Note: the PDK is modified. The flow below ran on IHP SG13G2 with a modified .lib file, in which the cells' delays, pin capacitances and power were randomly rescaled. The results are therefore not those of the original IHP SG13G2. The other PDK files (.lef, .gds, wire RC) are unchanged.

[config.mk]
export PLATFORM = ihp-sg13g2
export DESIGN_NAME = som_if_ram_loader_flat
export DESIGN_NICKNAME = d
export VERILOG_FILES = /design/src/rtl/som_if_ram_loader_if.sv /design/src/rtl/som_if_ram_loader.sv /design/src/flat_wrapper.sv
export SDC_FILE = /design/constraint.sdc
export NUM_CORES = 1
export LEC_CHECK = 0
export BUFFER_PORTS_ARGS = -buffer_cell sg13g2_buf_2
export CAP_MARGIN = 20
export CORE_MARGIN = 24
export CORE_UTILIZATION = 25
export CTS_CLUSTER_SIZE = 7
export DETAILED_ROUTE_END_ITERATION = 8
export GPL_TIMING_DRIVEN = 0
export LIB_FILES = /design/modified/sg13g2_stdcell_typ_1p20V_25C.lib
export PLACE_DENSITY_LB_ADDON = 0.3
export REMOVE_ABC_BUFFERS = 1
export SYNTH_ARGS = -nofsm -noshare
export SYNTH_HDL_FRONTEND = slang
export SYNTH_SLANG_ARGS = --single-unit
[constraint.sdc]
create_clock -name clk -period 1.7 [get_ports clk]
set_clock_uncertainty 0.1 [all_clocks]
set_input_delay 0.085 -clock clk [delete_from_list [all_inputs] [get_ports clk]]
set_output_delay 0.085 -clock clk [all_outputs]
set_load 0.05 [all_outputs]
[src/rtl/som_if_ram_loader_if.sv]
// Upstream pixel stream plus RAM_IF write port of the SOM input-feature loader.
// The loader connects through the slave modport; the stream source / RAM model uses master.
interface som_if_ram_loader_if #(
    parameter int DATA_W = 24,
    parameter int ADDR_W = 18
);
    logic              in_valid;
    logic [DATA_W-1:0] in_data;
    logic              in_last;
    logic              in_ready;
    logic [ADDR_W-1:0] RAM_IF_A;
    logic [DATA_W-1:0] RAM_IF_D;
    logic              RAM_IF_WE;

    modport master (
        output in_valid, in_data, in_last,
        input  in_ready, RAM_IF_A, RAM_IF_D, RAM_IF_WE
    );

    modport slave (
        input  in_valid, in_data, in_last,
        output in_ready, RAM_IF_A, RAM_IF_D, RAM_IF_WE
    );
endinterface

[src/rtl/som_if_ram_loader.sv]
// Loads one DEPTH-word frame from a valid/ready stream into RAM_IF and pulses load_done.
// Optional frame checksum enabled by the SOM_IF_CKSUM_EN macro.
module som_if_ram_loader #(
    parameter int DATA_W = 24,
    parameter int ADDR_W = 18,
    parameter int DEPTH  = 4096
) (
    input  logic                clk,
    input  logic                rst,
    input  logic                start,
    som_if_ram_loader_if.slave  bus,
    output logic                busy,
    output logic                load_done,
    output logic                frame_err,
    output logic [15:0]         checksum
);

    localparam int CNT_W = ADDR_W + 1;
    localparam logic [CNT_W-1:0] LAST_CNT = CNT_W'(DEPTH - 1);

    typedef enum logic [1:0] {
        IDLE = 2'd0,
        LOAD = 2'd1,
        DONE = 2'd2
    } state_t;

    state_t            state_q, state_d;
    logic [CNT_W-1:0]  cnt_q, cnt_d;
    logic [ADDR_W-1:0] addr_q, addr_d;
    logic [DATA_W-1:0] data_q, data_d;
    logic              we_q, we_d;
    logic              err_q, err_d;
    logic              accept;

    assign accept = bus.in_valid && (state_q == LOAD);

    always_comb begin
        state_d = state_q;
        cnt_d   = cnt_q;
        addr_d  = addr_q;
        data_d  = data_q;
        we_d    = 1'b0;
        err_d   = err_q;
        case (state_q)
            IDLE: begin
                if (start) begin
                    state_d = LOAD;
                    cnt_d   = '0;
                    err_d   = 1'b0;
                end
            end
            LOAD: begin
                if (accept) begin
                    addr_d = cnt_q[ADDR_W-1:0];
                    data_d = bus.in_data;
                    we_d   = 1'b1;
                    cnt_d  = cnt_q + 1'b1;
                    // Leaving at DEPTH-1 is what keeps cnt from ever addressing past the frame.
                    if (cnt_q == LAST_CNT) begin
                        state_d = DONE;
                        err_d   = !bus.in_last;
                    end else if (bus.in_last) begin
                        state_d = DONE;
                        err_d   = 1'b1;
                    end
                end
            end
            DONE: begin
                state_d = IDLE;
            end
            default: begin
                state_d = IDLE;
            end
        endcase
    end

    always_ff @(posedge clk or posedge rst) begin
        if (rst) begin
            state_q <= IDLE;
            cnt_q   <= '0;
            addr_q  <= '0;
            data_q  <= '0;
            we_q    <= 1'b0;
            err_q   <= 1'b0;
        end else begin
            state_q <= state_d;
            cnt_q   <= cnt_d;
            addr_q  <= addr_d;
            data_q  <= data_d;
            we_q    <= we_d;
            err_q   <= err_d;
        end
    end

`ifdef SOM_IF_CKSUM_EN
    logic [15:0] ck_q, ck_d;
    logic [15:0] data16;

    if (DATA_W >= 16) begin : g_data_wide
        assign data16 = bus.in_data[15:0];
    end else begin : g_data_narrow
        assign data16 = {{(16-DATA_W){1'b0}}, bus.in_data};
    end

    always_comb begin
        ck_d = ck_q;
        if (state_q == IDLE && start) begin
            ck_d = '0;
        end else if (accept) begin
            ck_d = ck_q + data16;
        end
    end

    always_ff @(posedge clk or posedge rst) begin
        if (rst) begin
            ck_q <= '0;
        end else begin
            ck_q <= ck_d;
        end
    end

    assign checksum = ck_q;
`else
    assign checksum = 16'h0000;
`endif

    // All status outputs decode straight from flops, so reset clears them at once.
    assign bus.in_ready  = (state_q == LOAD);
    assign bus.RAM_IF_A  = addr_q;
    assign bus.RAM_IF_D  = data_q;
    assign bus.RAM_IF_WE = we_q;
    assign busy          = (state_q != IDLE);
    assign load_done     = (state_q == DONE);
    assign frame_err     = err_q;

endmodule

[src/flat_wrapper.sv]
// flat-port wrapper written by rule: the top's interface ports become plain ports
module som_if_ram_loader_flat 
#(
    parameter int DATA_W = 24,
    parameter int ADDR_W = 18,
    parameter int DEPTH  = 4096
)
  (clk, rst, start, busy, load_done, frame_err, checksum, bus_in_valid, bus_in_data, bus_in_last, bus_in_ready, bus_RAM_IF_A, bus_RAM_IF_D, bus_RAM_IF_WE);
  som_if_ram_loader_if #(.DATA_W(DATA_W), .ADDR_W(ADDR_W)) bus_i ();
  input  logic clk;
  input  logic rst;
  input  logic start;
  output logic busy;
  output logic load_done;
  output logic frame_err;
  output logic [15:0] checksum;
  input wire logic [$bits(bus_i.in_valid)-1:0] bus_in_valid;
  input wire logic [$bits(bus_i.in_data)-1:0] bus_in_data;
  input wire logic [$bits(bus_i.in_last)-1:0] bus_in_last;
  output wire logic [$bits(bus_i.in_ready)-1:0] bus_in_ready;
  output wire logic [$bits(bus_i.RAM_IF_A)-1:0] bus_RAM_IF_A;
  output wire logic [$bits(bus_i.RAM_IF_D)-1:0] bus_RAM_IF_D;
  output wire logic [$bits(bus_i.RAM_IF_WE)-1:0] bus_RAM_IF_WE;
  assign bus_i.in_valid = bus_in_valid;
  assign bus_i.in_data = bus_in_data;
  assign bus_i.in_last = bus_in_last;
  assign bus_in_ready = bus_i.in_ready;
  assign bus_RAM_IF_A = bus_i.RAM_IF_A;
  assign bus_RAM_IF_D = bus_i.RAM_IF_D;
  assign bus_RAM_IF_WE = bus_i.RAM_IF_WE;
  som_if_ram_loader #(.DATA_W(DATA_W), .ADDR_W(ADDR_W), .DEPTH(DEPTH)) u_core (.clk(clk), .rst(rst), .start(start), .bus(bus_i), .busy(busy), .load_done(load_done), .frame_err(frame_err), .checksum(checksum));
endmodule
[ihp-sg13g2_excerpts/config.mk]
# Some lines of ihp-sg13g2/config.mk
# The design's config.mk overrides what is set with ?=.
export DONT_USE_CELLS += \
sg13g2_lgcp_1 \
sg13g2_sighold \
sg13g2_slgcp_1 \
sg13g2_dfrbp_2
export CORE_MARGIN ?= 17.5
export PLACE_DENSITY ?= 0.65
export MIN_ROUTING_LAYER    ?= Metal2
export MAX_ROUTING_LAYER    ?= Metal5
[ihp-sg13g2_excerpts/tech.lef]
# Some lines of ihp-sg13g2/lef/sg13g2_tech.lef
LAYER Metal1
  TYPE ROUTING ;
  DIRECTION HORIZONTAL ;
  PITCH 0.42 ;
  WIDTH 0.16 ;
END Metal1
LAYER Metal2
  TYPE ROUTING ;
  DIRECTION VERTICAL ;
  PITCH 0.48 ;
  WIDTH 0.20 ;
END Metal2
LAYER Metal3
  TYPE ROUTING ;
  DIRECTION HORIZONTAL ;
  PITCH 0.42 ;
  WIDTH 0.20 ;
END Metal3
LAYER Metal4
  TYPE ROUTING ;
  DIRECTION VERTICAL ;
  PITCH 0.48 ;
  WIDTH 0.20 ;
END Metal4
LAYER Metal5
  TYPE ROUTING ;
  DIRECTION HORIZONTAL ;
  PITCH 0.42 ;
  WIDTH 0.20 ;
END Metal5
# Some lines of ihp-sg13g2/lef/sg13g2_stdcell.lef
SITE CoreSite
  CLASS CORE ;
  SIZE 0.48 BY 3.78 ;
END CoreSite
[ihp-sg13g2_excerpts/setRC.tcl]
# Some lines of ihp-sg13g2/setRC.tcl
# kohm/um and pF/um, for estimates until the routed wires are extracted.
set_layer_rc -layer Metal2 -resistance 2.53519E-03 -capacitance 1.69121E-04
set_layer_rc -layer Metal3 -resistance 1.54329E-03 -capacitance 1.82832E-04
set_layer_rc -layer Metal4 -resistance 6.31424E-04 -capacitance 1.66454E-04
set_layer_rc -layer Metal5 -resistance 6.84051E-04 -capacitance 8.57431E-05
set_wire_rc -signal -resistance 2.07259E-03 -capacitance 1.73072E-04
set_wire_rc -clock -resistance 2.48603E-03 -capacitance 1.44812E-04
[ihp-sg13g2_excerpts/modified/cells.lib]
/* modified .lib (not the original values) */
/* An excerpt, not the whole library; the values are the modified ones that the flow read. It holds,
   for a selection of cell families, the type with the most total area after synthesis (run 1). Some
   cells of the worst setup path after layout (run 1) are included. Some of that path's arcs have
   their delay table, with only the index points near the path's slews and loads. Of an arc's
   conditions, only those that set its delay on the path are kept. Further tables are examples, with
   their first few index points only. Other cells, attributes and tables are omitted. */
/* /design/modified/sg13g2_stdcell_typ_1p20V_25C.lib (modified) */
library (sg13g2_stdcell_typ_1p20V_25C) {
  delay_model : table_lookup;
  capacitive_load_unit (1,pf);
  leakage_power_unit : "1pW";
  time_unit : "1ns";
  voltage_unit : "1V";
  nom_voltage : 1.2;
  power_lut_template (POWER_7x7ds1) {
    variable_1 : input_transition_time;
    variable_2 : total_output_net_capacitance;
  }
  lu_table_template (TIMING_DELAY_7x7ds1) {
    variable_1 : input_net_transition;
    variable_2 : total_output_net_capacitance;
  }
  power_lut_template (passive_POWER_7x1ds1) {
    variable_1 : input_transition_time;
  }
  cell (sg13g2_a21oi_1) {
    area : 9.072;
    cell_leakage_power : 161.413;
    pin (Y) {
      direction : "output";
      function : "!((A1*A2)+B1)";
      timing () {
        related_pin : "A1";
        timing_sense : negative_unate;
        timing_type : combinational;
        cell_rise (TIMING_DELAY_7x7ds1) {
          index_1 ("0.0186, 0.0966");
          index_2 ("0.001, 0.0234, 0.039");
          values ( \
            "0.0431574, 0.164407, 0.247237", \
            "0.066836, 0.194269, 0.277489" \
          );
        }
      }
    }
    pin (A1) {
      direction : "input";
      capacitance : 0.00298378;
      rise_capacitance : 0.00295606;
      fall_capacitance : 0.0030115;
    }
    pin (A2) {
      direction : "input";
      capacitance : 0.003019;
      rise_capacitance : 0.00306486;
      fall_capacitance : 0.00297313;
    }
    pin (B1) {
      direction : "input";
      capacitance : 0.00284951;
      rise_capacitance : 0.00291931;
      fall_capacitance : 0.00277971;
    }
  }
  cell (sg13g2_and2_1) {
    area : 9.072;
    cell_leakage_power : 181.645;
    pin (X) {
      direction : "output";
      function : "(A*B)";
      internal_power () {
        related_pin : "B";
        rise_power (POWER_7x7ds1) {
          index_1 ("0.0186, 0.0966, 0.174");
          index_2 ("0.001, 0.0234, 0.039");
          values ( \
            "0.00643649, 0.006768, 0.00676993", \
            "0.00623342, 0.00653018, 0.00660953", \
            "0.00619643, 0.0064438, 0.00647243" \
          );
        }
      }
    }
    pin (A) {
      direction : "input";
      capacitance : 0.00175437;
      rise_capacitance : 0.00175562;
      fall_capacitance : 0.00175311;
    }
    pin (B) {
      direction : "input";
      capacitance : 0.00174992;
      rise_capacitance : 0.00178675;
      fall_capacitance : 0.00171309;
    }
  }
  cell (sg13g2_and4_1) {
    area : 14.5152;
    pin (X) {
      direction : "output";
      function : "(A*B*C*D)";
      timing () {
        related_pin : "A";
        timing_sense : positive_unate;
        timing_type : combinational;
        cell_rise (TIMING_DELAY_7x7ds1) {
          index_1 ("0.0186, 0.0966, 0.174");
          index_2 ("0.001, 0.0234, 0.039");
          values ( \
            "0.157021, 0.271377, 0.334261", \
            "0.198527, 0.31383, 0.376602", \
            "0.232426, 0.348995, 0.412185" \
          );
        }
      }
    }
    pin (A) {
      direction : "input";
      capacitance : 0.00163514;
      rise_capacitance : 0.00162592;
      fall_capacitance : 0.00164437;
    }
    pin (B) {
      direction : "input";
      capacitance : 0.0017221;
      rise_capacitance : 0.00174588;
      fall_capacitance : 0.0016983;
    }
    pin (C) {
      direction : "input";
      capacitance : 0.00171892;
      rise_capacitance : 0.00174913;
      fall_capacitance : 0.00168871;
    }
    pin (D) {
      direction : "input";
      capacitance : 0.00172441;
      rise_capacitance : 0.00176114;
      fall_capacitance : 0.00168768;
    }
  }
  cell (sg13g2_buf_1) {
    area : 7.2576;
    cell_leakage_power : 93.7694;
    pin (X) {
      direction : "output";
      function : "A";
    }
    pin (A) {
      direction : "input";
      capacitance : 0.00210495;
      rise_capacitance : 0.00213224;
      fall_capacitance : 0.00207767;
    }
  }
  cell (sg13g2_buf_2) {
    area : 9.072;
    pin (X) {
      direction : "output";
      function : "A";
      timing () {
        related_pin : "A";
        timing_sense : positive_unate;
        timing_type : combinational;
        cell_fall (TIMING_DELAY_7x7ds1) {
          index_1 ("0.0966, 0.174, 0.3294");
          index_2 ("0.001, 0.0468, 0.078");
          values ( \
            "0.111928, 0.184171, 0.224678", \
            "0.139359, 0.213793, 0.254475", \
            "0.178059, 0.257965, 0.29858" \
          );
        }
      }
    }
    pin (A) {
      direction : "input";
      capacitance : 0.00243591;
      rise_capacitance : 0.00247659;
      fall_capacitance : 0.00239523;
    }
  }
  cell (sg13g2_dfrbpq_1) {
    area : 48.9888;
    cell_leakage_power : 454.359;
    pin (Q) {
      direction : "output";
      function : "IQ";
      timing () {
        related_pin : "CLK";
        timing_sense : non_unate;
        timing_type : rising_edge;
        cell_rise (TIMING_DELAY_7x7ds1) {
          index_1 ("0.0186, 0.0966");
          index_2 ("0.001, 0.0234, 0.039");
          values ( \
            "0.168817, 0.23928, 0.286062", \
            "0.209394, 0.280478, 0.327385" \
          );
        }
      }
    }
    pin (CLK) {
      direction : "input";
      capacitance : 0.00274198;
      rise_capacitance : 0.00293966;
      fall_capacitance : 0.00251136;
      internal_power () {
        rise_power (passive_POWER_7x1ds1) {
          index_1 ("0.0186, 0.0966");
          values ( \
            "0.0148027, 0.0142851" \
          );
        }
      }
    }
    pin (D) {
      direction : "input";
      capacitance : 0.00140542;
      rise_capacitance : 0.00139543;
      fall_capacitance : 0.00141542;
    }
    pin (RESET_B) {
      direction : "input";
      capacitance : 0.00503579;
      rise_capacitance : 0.00504562;
      fall_capacitance : 0.0050276;
    }
    ff (IQ,IQN) {
      clear : "RESET_B'";
      clocked_on : "CLK";
      next_state : "D";
    }
  }
  cell (sg13g2_inv_1) {
    area : 5.4432;
    cell_leakage_power : 98.915;
    pin (Y) {
      direction : "output";
      function : "!(A)";
      timing () {
        related_pin : "A";
        timing_sense : negative_unate;
        timing_type : combinational;
        cell_rise (TIMING_DELAY_7x7ds1) {
          index_1 ("0.0186, 0.0966, 0.174");
          index_2 ("0.001, 0.0234, 0.039");
          values ( \
            "0.0197421, 0.081501, 0.123012", \
            "0.0382401, 0.122284, 0.165448", \
            "0.0474809, 0.154589, 0.202788" \
          );
        }
      }
    }
    pin (A) {
      direction : "input";
      capacitance : 0.00197854;
      rise_capacitance : 0.00201425;
      fall_capacitance : 0.00194284;
    }
  }
  cell (sg13g2_mux2_1) {
    area : 18.144;
    cell_leakage_power : 290.68;
    pin (X) {
      direction : "output";
      function : "(!S*A0)+(S*A1)";
      timing () {
        related_pin : "S";
        timing_sense : negative_unate;
        timing_type : combinational;
        when : "(A0 * !A1)";
        cell_fall (TIMING_DELAY_7x7ds1) {
          index_1 ("0.174, 0.3294");
          index_2 ("0.001, 0.0234, 0.039");
          values ( \
            "0.212593, 0.285068, 0.325106", \
            "0.24616, 0.318739, 0.358667" \
          );
        }
      }
      internal_power () {
        related_pin : "S";
        rise_power (POWER_7x7ds1) {
          index_1 ("0.0186, 0.0966, 0.174");
          index_2 ("0.001, 0.0234");
          values ( \
            "0.00835063, 0.00870078", \
            "0.0082666, 0.00859899", \
            "0.00823789, 0.00850515" \
          );
        }
      }
    }
    pin (A0) {
      direction : "input";
      capacitance : 0.00189077;
      rise_capacitance : 0.00191965;
      fall_capacitance : 0.00186189;
    }
    pin (A1) {
      direction : "input";
      capacitance : 0.00196153;
      rise_capacitance : 0.00199029;
      fall_capacitance : 0.00193278;
    }
    pin (S) {
      direction : "input";
      capacitance : 0.00343421;
      rise_capacitance : 0.00346568;
      fall_capacitance : 0.00340274;
    }
  }
  cell (sg13g2_nand2_1) {
    area : 7.2576;
    cell_leakage_power : 95.0574;
    pin (Y) {
      direction : "output";
      function : "!(A*B)";
    }
    pin (A) {
      direction : "input";
      capacitance : 0.00207787;
      rise_capacitance : 0.0021079;
      fall_capacitance : 0.00204784;
    }
    pin (B) {
      direction : "input";
      capacitance : 0.00214425;
      rise_capacitance : 0.00222914;
      fall_capacitance : 0.00205934;
    }
  }
  cell (sg13g2_nand4_1) {
    area : 10.8864;
    pin (Y) {
      direction : "output";
      function : "!(A*B*C*D)";
      timing () {
        related_pin : "A";
        timing_sense : negative_unate;
        timing_type : combinational;
        cell_fall (TIMING_DELAY_7x7ds1) {
          index_1 ("0.0186, 0.0966");
          index_2 ("0.001, 0.0234, 0.039");
          values ( \
            "0.0759991, 0.314159, 0.477091", \
            "0.110767, 0.358436, 0.521978" \
          );
        }
      }
    }
    pin (A) {
      direction : "input";
      capacitance : 0.00206714;
      rise_capacitance : 0.00208978;
      fall_capacitance : 0.0020445;
    }
    pin (B) {
      direction : "input";
      capacitance : 0.00216744;
      rise_capacitance : 0.00223703;
      fall_capacitance : 0.00209786;
    }
    pin (C) {
      direction : "input";
      capacitance : 0.00218093;
      rise_capacitance : 0.00225966;
      fall_capacitance : 0.0021022;
    }
    pin (D) {
      direction : "input";
      capacitance : 0.00215952;
      rise_capacitance : 0.00224731;
      fall_capacitance : 0.00207174;
    }
  }
  cell (sg13g2_nor2_1) {
    area : 7.2576;
    cell_leakage_power : 90.3866;
    pin (Y) {
      direction : "output";
      function : "!(A+B)";
    }
    pin (A) {
      direction : "input";
      capacitance : 0.00261498;
      rise_capacitance : 0.00259047;
      fall_capacitance : 0.00263949;
    }
    pin (B) {
      direction : "input";
      capacitance : 0.00251039;
      rise_capacitance : 0.00257378;
      fall_capacitance : 0.00244699;
    }
  }
  cell (sg13g2_nor4_2) {
    area : 21.7728;
    pin (Y) {
      direction : "output";
      function : "!(A+B+C+D)";
      timing () {
        related_pin : "B";
        timing_sense : negative_unate;
        timing_type : combinational;
        cell_rise (TIMING_DELAY_7x7ds1) {
          index_1 ("0.0186, 0.0966, 0.174");
          index_2 ("0.001, 0.0468");
          values ( \
            "0.138323, 0.495572", \
            "0.171304, 0.53028", \
            "0.192769, 0.557885" \
          );
        }
      }
    }
    pin (A) {
      direction : "input";
      capacitance : 0.00495264;
      rise_capacitance : 0.00489542;
      fall_capacitance : 0.00500984;
    }
    pin (B) {
      direction : "input";
      capacitance : 0.00491676;
      rise_capacitance : 0.00490184;
      fall_capacitance : 0.00493167;
    }
    pin (C) {
      direction : "input";
      capacitance : 0.00487797;
      rise_capacitance : 0.00490213;
      fall_capacitance : 0.00485381;
    }
    pin (D) {
      direction : "input";
      capacitance : 0.00475921;
      rise_capacitance : 0.00491806;
      fall_capacitance : 0.00460036;
    }
  }
  cell (sg13g2_o21ai_1) {
    area : 9.072;
    cell_leakage_power : 155.767;
    pin (Y) {
      direction : "output";
      function : "!((A1+A2)*B1)";
      timing () {
        related_pin : "A1";
        timing_sense : negative_unate;
        timing_type : combinational;
        cell_rise (TIMING_DELAY_7x7ds1) {
          index_1 ("0.0186, 0.0966");
          index_2 ("0.001, 0.0234");
          values ( \
            "0.0561469, 0.187847", \
            "0.0800926, 0.215067" \
          );
        }
      }
    }
    pin (A1) {
      direction : "input";
      capacitance : 0.00306811;
      rise_capacitance : 0.0031524;
      fall_capacitance : 0.00298382;
    }
    pin (A2) {
      direction : "input";
      capacitance : 0.00303995;
      rise_capacitance : 0.00321006;
      fall_capacitance : 0.00286983;
    }
    pin (B1) {
      direction : "input";
      capacitance : 0.00292076;
      rise_capacitance : 0.00300265;
      fall_capacitance : 0.00283887;
    }
  }
  cell (sg13g2_or3_1) {
    area : 12.7008;
    cell_leakage_power : 188.981;
    pin (X) {
      direction : "output";
      function : "(A+B+C)";
      timing () {
        related_pin : "A";
        timing_sense : positive_unate;
        timing_type : combinational;
        cell_rise (TIMING_DELAY_7x7ds1) {
          index_1 ("0.0186, 0.0966, 0.174");
          index_2 ("0.001, 0.0234, 0.039");
          values ( \
            "0.0574552, 0.117655, 0.156557", \
            "0.0938434, 0.154395, 0.193261", \
            "0.118583, 0.180106, 0.218938" \
          );
        }
      }
    }
    pin (A) {
      direction : "input";
      capacitance : 0.0018419;
      rise_capacitance : 0.00184942;
      fall_capacitance : 0.0018344;
    }
    pin (B) {
      direction : "input";
      capacitance : 0.00179462;
      rise_capacitance : 0.00182071;
      fall_capacitance : 0.00176852;
    }
    pin (C) {
      direction : "input";
      capacitance : 0.00170619;
      rise_capacitance : 0.00177457;
      fall_capacitance : 0.00163781;
    }
  }
  cell (sg13g2_tielo) {
    area : 7.2576;
    cell_leakage_power : 54.9556;
    pin (L_LO) {
      direction : "output";
      function : "0";
    }
  }
  cell (sg13g2_xnor2_1) {
    area : 14.5152;
    cell_leakage_power : 257.092;
    pin (Y) {
      direction : "output";
      function : "!(A^B)";
      timing () {
        related_pin : "A";
        timing_sense : non_unate;
        timing_type : combinational;
        cell_rise (TIMING_DELAY_7x7ds1) {
          index_1 ("0.0186, 0.0966");
          index_2 ("0.001, 0.0234");
          values ( \
            "0.041885, 0.14354", \
            "0.0630921, 0.168309" \
          );
        }
      }
    }
    pin (A) {
      direction : "input";
      capacitance : 0.00416012;
      rise_capacitance : 0.00418469;
      fall_capacitance : 0.00413556;
    }
    pin (B) {
      direction : "input";
      capacitance : 0.00376535;
      rise_capacitance : 0.00378111;
      fall_capacitance : 0.00374959;
    }
  }
}
(results with the modified .lib)
* Use of the excerpt's cells after synthesis (run 1)
** Cells by type
- dfrbpq_1 :: count 65, area of all instances 3184.3 um2
- mux2_1 :: count 46, area of all instances 834.6 um2
- and2_1 :: count 16, area of all instances 145.2 um2
- buf_1 :: count 19, area of all instances 137.9 um2
- o21ai_1 :: count 14, area of all instances 127.0 um2
- nand2_1 :: count 14, area of all instances 101.6 um2
- nor2_1 :: count 14, area of all instances 101.6 um2
- or3_1 :: count 6, area of all instances 76.2 um2
- a21oi_1 :: count 8, area of all instances 72.6 um2
- inv_1 :: count 11, area of all instances 59.9 um2
- buf_2 :: count 5, area of all instances 45.4 um2
- nor4_2 :: count 2, area of all instances 43.5 um2
- xnor2_1 :: count 3, area of all instances 43.5 um2
- nand4_1 :: count 3, area of all instances 32.7 um2
- and4_1 :: count 1, area of all instances 14.5 um2
- tielo :: count 1, area of all instances 7.3 um2
- other types (11) :: count 25, area of all instances 337.5 um2
- total :: count 253, area of all instances 5365.2 um2

* Cell delays on the worst setup path of the routed design (run 1)
Loads are pin plus wire capacitance. Wire resistance can move a delay away from a plain table lookup.
** Start of the path
- Path kind :: register to register
- Clock arrival at the launching flip-flop :: 0.3294 ns
** Arcs
- dfrbpq_1 :: pins CLK -> Q, transitions rise -> rise, input wire delay 0.0000 ns, slew at the input 0.0312 ns, load capacitance 0.0201 pF, cell delay 0.2353 ns, output arrival 0.5646 ns
- and4_1 :: pins A -> X, transitions rise -> rise, input wire delay 0.0002 ns, slew at the input 0.0960 ns, load capacitance 0.0071 pF, cell delay 0.2295 ns, output arrival 0.7944 ns
- nand4_1 :: pins A -> Y, transitions rise -> fall, input wire delay 0.0001 ns, slew at the input 0.0733 ns, load capacitance 0.0079 pF, cell delay 0.1755 ns, output arrival 0.9700 ns
- buf_2 :: pins A -> X, transitions fall -> fall, input wire delay 0.0001 ns, slew at the input 0.1646 ns, load capacitance 0.0134 pF, cell delay 0.1561 ns, output arrival 1.1262 ns
- buf_4 :: pins A -> X, transitions fall -> fall, input wire delay 0.0002 ns, slew at the input 0.0430 ns, load capacitance 0.0556 pF, cell delay 0.1280 ns, output arrival 1.2543 ns
- nor4_2 :: pins B -> Y, transitions fall -> rise, input wire delay 0.0017 ns, slew at the input 0.0648 ns, load capacitance 0.0049 pF, cell delay 0.1882 ns, output arrival 1.4442 ns
- mux2_1 :: pins S -> X, transitions rise -> fall, input wire delay 0.0000 ns, slew at the input 0.1827 ns, load capacitance 0.0022 pF, cell delay 0.2184 ns, output arrival 1.6627 ns
** End of the path
- Data arrival time :: 1.6628 ns
- Data required time :: 1.8032 ns
- Slack :: 0.1404 ns

(results with the modified .lib)
==> results of run 1 <==
## repair_timing
action	in CTS	in global routing
endpoints found under the hold margin	27	0
hold buffers	27	0
setup buffers	0	1
pin swaps	0	2
resized for setup	4	4
setup endpoints to repair	16	13
## cell usage after synthesis (3+ instances only)
library cell  instances  area share, %
and2_1               16            2.7
inv_1                11            1.1
nor3_2                6            1.8
buf_1                19            2.6
nand3_1               5           0.85
or3_1                 6            1.4
xnor2_1               3           0.81
nor2_1               14            1.9
nand2_1              14            1.9
dfrbpq_1             65             59
buf_2                 5           0.85
o21ai_1              14            2.4
a21oi_1               8            1.4
mux2_1               46             16
buf_4                 3           0.81
nand4_1               3           0.61
## critical path, cell delays in order, from the launching register on
cell      delay [ps]
dfrbpq_1         240
and4_1           230
nand4_1          180
buf_2            160
buf_4            130
nor4_2           190
mux2_1           220
## layout make-up
type	instances	area, um2	area share, %
Sequential cell	65	3190	42.7
Multi-Input combinational cell	148	1870	25.0
Timing Repair Buffer	130	1340	18.0
Clock buffer	32	885	11.9
Tie cell	16	116	1.56
Inverter	11	59.9	0.803
## kinds of logic after synthesis
logic type | share of synthesized area (%)
flops | 59.4
simple gates | 13.9
mux | 16.3
compound gates | 3.72
other cells | 0.135
xor+xnor | 0.812
buf+inv | 5.78
## final timing paths
check | slack [ps] | startpoint | endpoint | cells after the start
min in group clk | 200 | u_core.bus.RAM_IF_A[3] | u_core.bus.RAM_IF_A[3] | 2
worst min-delay path | 50 | rst | u_core.bus.RAM_IF_D[23] | 3
worst max register to register | 140 | u_core.cnt_q[4] | u_core.cnt_q[18] | 6
worst min register to register | 200 | u_core.bus.RAM_IF_A[3] | u_core.bus.RAM_IF_A[3] | 2
max in group asynchronous | 610 | rst | u_core.cnt_q[12] | 6
worst max-delay path | 140 | u_core.cnt_q[4] | u_core.cnt_q[18] | 6
## state kept, by name (all words and copies together), names as in the netlist
name	cells
u_core.bus.RAM_IF_WE	1
u_core.bus.RAM_IF_A	18
u_core.cnt_q	19
u_core.bus.RAM_IF_D	24
u_core.frame_err	1
u_core.state_q	2
## routing by layer
layer	wire length [um]	vias to the layer above
Metal4	36	0
Metal5	0	-
Metal3	6170	9
Metal1	-	1177
Metal2	5430	986
## per-stage QoR
stage | setup TNS (ps) | power, mW | area (um2) | util [%] | hold slack (ps)
3_3_place_gp | -73060 | 4.26 | 5900 | 28.1 | 191
3_5_place_dp | -989 | 4.24 | 6100 | 29.0 | 198
5_1_grt | 0 | 6.55 | 7450 | 35.4 | 88.4
6_report | 0 | 6.33 | 7450 | 35.4 | 53.9
4_1_cts | 0 | 6.40 | 7440 | 35.4 | 73.6
2_1_floorplan | -36680 | 3.96 | 5220 | - | 102
## power by group through the flow
stage          Clock (mW)  Sequential, mW  Combinational (mW)
6_report             2.09            3.28               0.952
3_3_place_gp            0            3.32               0.942
3_5_place_dp            0            3.32               0.927
5_1_grt              2.22            3.31                1.02
4_1_cts              2.14            3.29               0.969
2_1_floorplan           0            3.65               0.307
==> impl_metrics.ini, run 1 <==
[sta]
drv_fanout = 1
fin_ws_ps = 140
min_period_over_period_pct = 91.7
max_freq_ghz = 0.641
setup_violations = 0
rsz0062_at_grt = no
slew_headroom_pct = 87.1
slew_viol_final = 0
period_minus_slack_ps = 1560
hold_violations = 0
worst_pin_slew_ps = 323

[min_path]
worstHoldPathType = primary input to async pin

[die]
die_h_um = 194
start_util_pct = 25.5
die_w_um = 194
n_tap_cell = 0
fp.dieArea_um2 = 37800
io_pins = 92
row_count = 38
core_area_um2 = 21000

[pwr]
seq_power_share_pct = 51.9
vdd_drop_max_uv = 5200
p_leak_nw = 858
pwr-share-clk_pct = 33.1
pwr-share-comb_pct = 15.0
p_int_mw = 5.07
power_density_nw_per_um2 = 849
p_sw_share_pct = 19.9
p_sw_mw = 1.26

[global_routing]
grt_pass1_vias = 2503
use_metal2_pct = 9.11
grt-ovfl-total = 0
grt_pass1_wl_um = 17700
grt_max_degree = 17
track_usage_pct = 4.28
grt.metal4_usage_pct = 0
top_usage_layer = Metal2
antenna_found_initial = 0
grt.metal3_usage_pct = 8.07

[placed_design]
gp_congestion = 0.523
post-place-ws_ps = -134
io_buffers = 75
dp_cells = 342
place_hpwl_um = 8910

[routing]
via_per_inst = 5.40
routedWlPerCell_um = 28.9
vias = 2172
drt_iter0_drc = 28
routed_wl_um = 11600
first_pass_iters = 4
drc = 0
ant_nets = 0

[synth]
ys.warnings.count = 1
synth.cell_area_um2 = 5370
ys_ff_latch = 65
syn_inst = 253
yosysSeqAreaShare_pct = 59.4
syn_area_per_cell_um2 = 21.2
ys_types = 27
ys.flop_type = dfrbpq_1

[final_layout]
nets = 418
finalNonFillerCells = 402
diodes = 0
drive_gt1_share_pct = 30.8
final_common_cell = buf_2
fillers = 1333
area_growth_pct = 38.9
final_cell_mix = buf_2, dfrbpq_1, mux2_1

[cts]
cts_tree = done
cts.sinks = 65
clk_latency_ps = 330
htree_levels = 4
path_clk_slew_ps = 30
cts_root_buf = buf_8
clockBufferDepth = 2
cts_buffers = 17

[flow_run]
drv_cap = 0

[critical_path]
startpoint_type = register
cp.required_ps = 1800
path_class = register to register
crit_arrival_ps = 1660
cp_max_fo = 8
cp-end-kind = register

[outcome]
violations = fanout limit
status = finished with violations
Note: power is estimated with default switching activity, not from simulation.
==> run 2, diff against run 1 <==
--- a/config.mk
+++ b/config.mk
@@ -14,7 +14,9 @@
 export GPL_TIMING_DRIVEN = 0
 export LIB_FILES = /design/modified/sg13g2_stdcell_typ_1p20V_25C.lib
 export PLACE_DENSITY_LB_ADDON = 0.3
+export RECOVER_POWER = 25
 export REMOVE_ABC_BUFFERS = 1
+export SKIP_CTS_REPAIR_TIMING = 1
 export SYNTH_ARGS = -nofsm -noshare
 export SYNTH_HDL_FRONTEND = slang
 export SYNTH_SLANG_ARGS = --single-unit
(results with the modified .lib)
==> run 2 against run 1 <==
The flow still finishes with violations (fanout limit). Via count about the same. Sequential share of layout area did not move. Clock-buffer cell count is the same. Maximum frequency is 0.28% lower. Critical path depth unchanged. Non-clock buffer count unchanged. Cell area did not move. Routed wire length rose by 0.23%. Worst hold slack got worse by 2.2 ps. Register-to-register slack hardly changed. Power barely moved. Setup slack got worse by 4.4 ps. Critical path type unchanged. Critical endpoint unchanged.
==> impl_metrics.ini, run 2 (synthesized netlist as in run 1, its figures left out) <==
[final_layout]
diodes = 0
finalNonFillerCells = 402
final_cell_mix = buf_2, dfrbpq_1, mux2_1
nets = 418
drive_gt1_share_pct = 30.8
register_area_um2 = 3190
area_growth_pct = 38.9
fillers = 1335
largest_reg_flops = 24
multiInputGateArea_um2 = 1870
final_common_cell = buf_2

[routing]
ant_nets = 0
routedWlPerCell_um = 29.0
drt_iter0_drc = 43
routed_wl_um = 11700
vias = 2174
first_pass_iters = 3
drc = 0
via_per_inst = 5.41

[cts]
cts_buffers = 17
cts_root_buf = buf_8
clockBufferDepth = 2
clk_latency_ps = 330
cts.sinks = 65
path_clk_slew_ps = 30
cts_tree = done
htree_levels = 4

[critical_path]
path_class = register to register
cp-end-kind = register
r2r-start = u_core.cnt_q[4]
r2r-end = u_core.cnt_q[18]
crit_arrival_ps = 1670
cp_max_fo = 8
reg2regPathDepth = 6
reg2reg_setup_slack_ps = 140
startpoint_type = register
cp.required_ps = 1800

[pwr]
p_leak_nw = 857
seq_power_share_pct = 51.9
p_sw_mw = 1.26
pwr-share-comb_pct = 15.0
p_sw_share_pct = 19.8
vdd_drop_max_uv = 5200
pwr-share-clk_pct = 33.1
p_int_mw = 5.07
power_density_nw_per_um2 = 849
power_mw = 6.33

[die]
die_h_um = 194
die_w_um = 194
start_util_pct = 25.5
io_pins = 92
core_area_um2 = 21000
row_count = 38
fp.dieArea_um2 = 37800
n_tap_cell = 0

[sta]
fin_ws_ps = 136
slew_headroom_pct = 87.1
setup_violations = 0
worst_pin_slew_ps = 323
rsz0062_at_grt = no
slew_viol_final = 0
hold_violations = 0
max_freq_ghz = 0.639
min_period_over_period_pct = 92.0
finalSetupTns_ps = 0
drv_fanout = 1
period_minus_slack_ps = 1560

[placed_design]
io_buffers = 75
gp_congestion = 0.523
post-place-ws_ps = -134
place_hpwl_um = 8910
dp_cells = 342

[flow_run]
drv_cap = 0

[global_routing]
grt_pass1_vias = 2400
antenna_found_initial = 0
track_usage_pct = 4.21
grt-ovfl-total = 0
grt_max_degree = 17
grt_pass1_wl_um = 17300

[min_path]
worstHoldPathType = primary input to async pin

[outcome]
status = finished with violations
violations = fanout limit
run 2: cell counts in the layout (fill, tap and decap cells not counted):
No cell type changed its count.
run 2: worst max-delay path by stage:
stage / startpoint / to / depth (start not counted)
after floorplan: u_core.state_q[0] / u_core.bus.RAM_IF_A[10] / 3
after global routing: u_core.cnt_q[4] / u_core.cnt_q[18] / 6
after CTS: u_core.cnt_q[4] / u_core.cnt_q[18] / 6
after detailed placement: u_core.cnt_q[4] / u_core.cnt_q[18] / 6
after global placement: u_core.state_q[0] / u_core.bus.RAM_IF_A[11] / 3
final: u_core.cnt_q[4] / u_core.cnt_q[18] / 6
run 2: critical path: stages (launching register included):
cell,delay [ps]
dfrbpq_1,240
and4_1,230
nand4_1,180
buf_2,160
buf_4,130
nor4_2,190
mux2_1,220
run 2: cell type report:
class	count	area share (%)
tie cells	16	1.56
repair buffers	130	18.0
clock buffers	32	11.9
inverters	11	0.803
multi-input cells	148	25.0
flip-flops and latches	65	42.7
run 2: power by group through the flow:
stage | logic [mW] | registers (mW) | clock network [mW]
2_1_floorplan | 0.307 | 3.65 | 0
3_3_place_gp | 0.942 | 3.32 | 0
3_5_place_dp | 0.927 | 3.32 | 0
4_1_cts | 0.931 | 3.29 | 2.14
5_1_grt | 1.02 | 3.31 | 2.22
6_report | 0.951 | 3.28 | 2.09
run 2: metrics by stage:
stage          utilization, %  area (um2)  hold WS [ps]
3_5_place_dp             29.0        6100           198
4_1_cts                  33.2        6990          -165
2_1_floorplan               -        5220           102
3_3_place_gp             28.1        5900           191
5_1_grt                  35.4        7450          88.4
6_report                 35.4        7450          51.7
run 2: layer usage:
layer / routed length (um) / track usage (%) / vias to the layer above
Metal1: - / - / 1177
Metal2: 5490 / 8.89 / 990
Metal3: 6150 / 8.01 / 7
Metal4: 24 / 0 / 0
Metal5: 0 / 0 / -
==> run 3, diff against run 2 <==
==> constraint.sdc (replaced) <==
create_clock -name clk -period 1.4 [get_ports clk]
set_clock_uncertainty 0.1 [all_clocks]
set_input_delay 0.07 -clock clk [delete_from_list [all_inputs] [get_ports clk]]
set_output_delay 0.07 -clock clk [all_outputs]
set_load 0.05 [all_outputs]
(results with the modified .lib)
==> run 3 against run 2 <==
The run ends with hold timing, fanout limit, setup timing unresolved. Die area unchanged. Sequential power rose by 22%. Non-clock buffer count rose by 14. Critical path depth up 1. Global-route usage unchanged.
==> impl_metrics.ini, run 3 (synthesized netlist as in run 1, its figures left out) <==
[min_path]
worstHoldPathType = primary input to register

[global_routing]
antenna_found_initial = 0
grt-ovfl-total = 0
grt_max_degree = 17
grt_pass1_wl_um = 17300
grt_pass1_vias = 2400
track_usage_pct = 4.21

[pwr]
power_density_nw_per_um2 = 1010
vdd_drop_max_uv = 18000
p_leak_nw = 849

[die]
row_count = 38
core_area_um2 = 21000
fp.dieArea_um2 = 37800
io_pins = 92
start_util_pct = 25.5
n_tap_cell = 0
die_w_um = 194
die_h_um = 194

[final_layout]
fillers = 1324
diodes = 0
drive_gt1_share_pct = 33.4
area_growth_pct = 42.2
largest_reg_flops = 24
final_common_cell = buf_2
finalNonFillerCells = 416
final_core_utilization_pct = 36.3
final_cell_mix = buf_2, dfrbpq_1, mux2_1
nets = 432

[sta]
timing.hold.ws_ps = -0.423
hold_violations = 1
setup_violations = 8
slew_headroom_pct = 89.1
max_freq_ghz = 0.675
fin_ws_ps = -81.5
period_minus_slack_ps = 1480
rsz0062_at_grt = yes
finalSetupTns_ps = -424
worst_pin_slew_ps = 273
min_period_over_period_pct = 106
drv_fanout = 1
slew_viol_final = 0

[outcome]
status = finished with violations
violations = hold timing, fanout limit, setup timing

[cts]
htree_levels = 4
cts_buffers = 17
cts_root_buf = buf_8
cts_tree = done
cts.sinks = 65
clockBufferDepth = 2
clk_latency_ps = 330
path_clk_slew_ps = 30

[flow_run]
drv_cap = 0

[routing]
routedWlPerCell_um = 28.4
drt_iter0_drc = 34
vias = 2250
via_per_inst = 5.41
ant_nets = 0
drc = 0
routed_wl_um = 11800
first_pass_iters = 4

[placed_design]
dp_cells = 342
place_hpwl_um = 8910
gp_congestion = 0.523
io_buffers = 75
post-place-ws_ps = -434

[critical_path]
crit_arrival_ps = 1580
cp_max_fo = 8
path_class = register to register
cp-end-kind = register
startpoint_type = register
cp.required_ps = 1500
[run 3: worst max-delay path, cell delays in order, from the launching register on]
cell      delay, ps
dfrbpq_2        200
and4_1          240
nand4_1         180
buf_2           170
buf_8           110
buf_1            80
nor3_2           90
mux2_1          200
[run 3: cell type report]
| cell class | count | area [um2] | area share [%] |
|---|---|---|---|
| inverters | 11 | 59.9 | 0.785 |
| multi-input cells | 148 | 1880 | 24.6 |
| repair buffers | 144 | 1500 | 19.6 |
| flip-flops and latches | 65 | 3190 | 41.8 |
| clock buffers | 32 | 885 | 11.6 |
| tie cells | 16 | 116 | 1.52 |
[run 3: per-layer routing]
metal	GRT usage [%]	vias to the layer above	routed length, um
Metal1	-	1202	-
Metal2	8.89	1034	5560
Metal3	8.01	14	6240
Metal4	0	0	29
Metal5	0	-	0
[run 3: where the power goes]
group | switching, mW | total, mW | internal, mW
registers | 0.0952 | 3.99 | 3.90
logic | 0.754 | 1.18 | 0.429
clock network | 0.679 | 2.54 | 1.86
total | 1.53 | 7.71 | 6.18
[run 3: path summary, 6_finish.rpt]
kind / slack (ps) / cells after the start / to / startpoint
worst max register to register: -80 / 7 / u_core.cnt_q[14] / u_core.cnt_q[5]
min in group asynchronous: 40 / 3 / u_core.bus.RAM_IF_D[23] / rst
worst min register to register: 200 / 2 / u_core.bus.RAM_IF_A[3] / u_core.bus.RAM_IF_A[3]
worst max-delay path: -80 / 7 / u_core.cnt_q[14] / u_core.cnt_q[5]
worst min-delay path: -0.4 / 3 / u_core.cnt_q[1] / start
max in group asynchronous: 320 / 6 / u_core.cnt_q[12] / rst
[run 3: metrics by stage]
stage / total power [mW] / area, um2 / hold slack [ps]
final: 7.71 / 7630 / -0.423
after global routing: 7.98 / 7630 / 25.2
after CTS: 7.72 / 6990 / -180
after detailed placement: 5.15 / 6100 / 183
after global placement: 5.17 / 5900 / 183
after floorplan: 4.80 / 5220 / 86.9
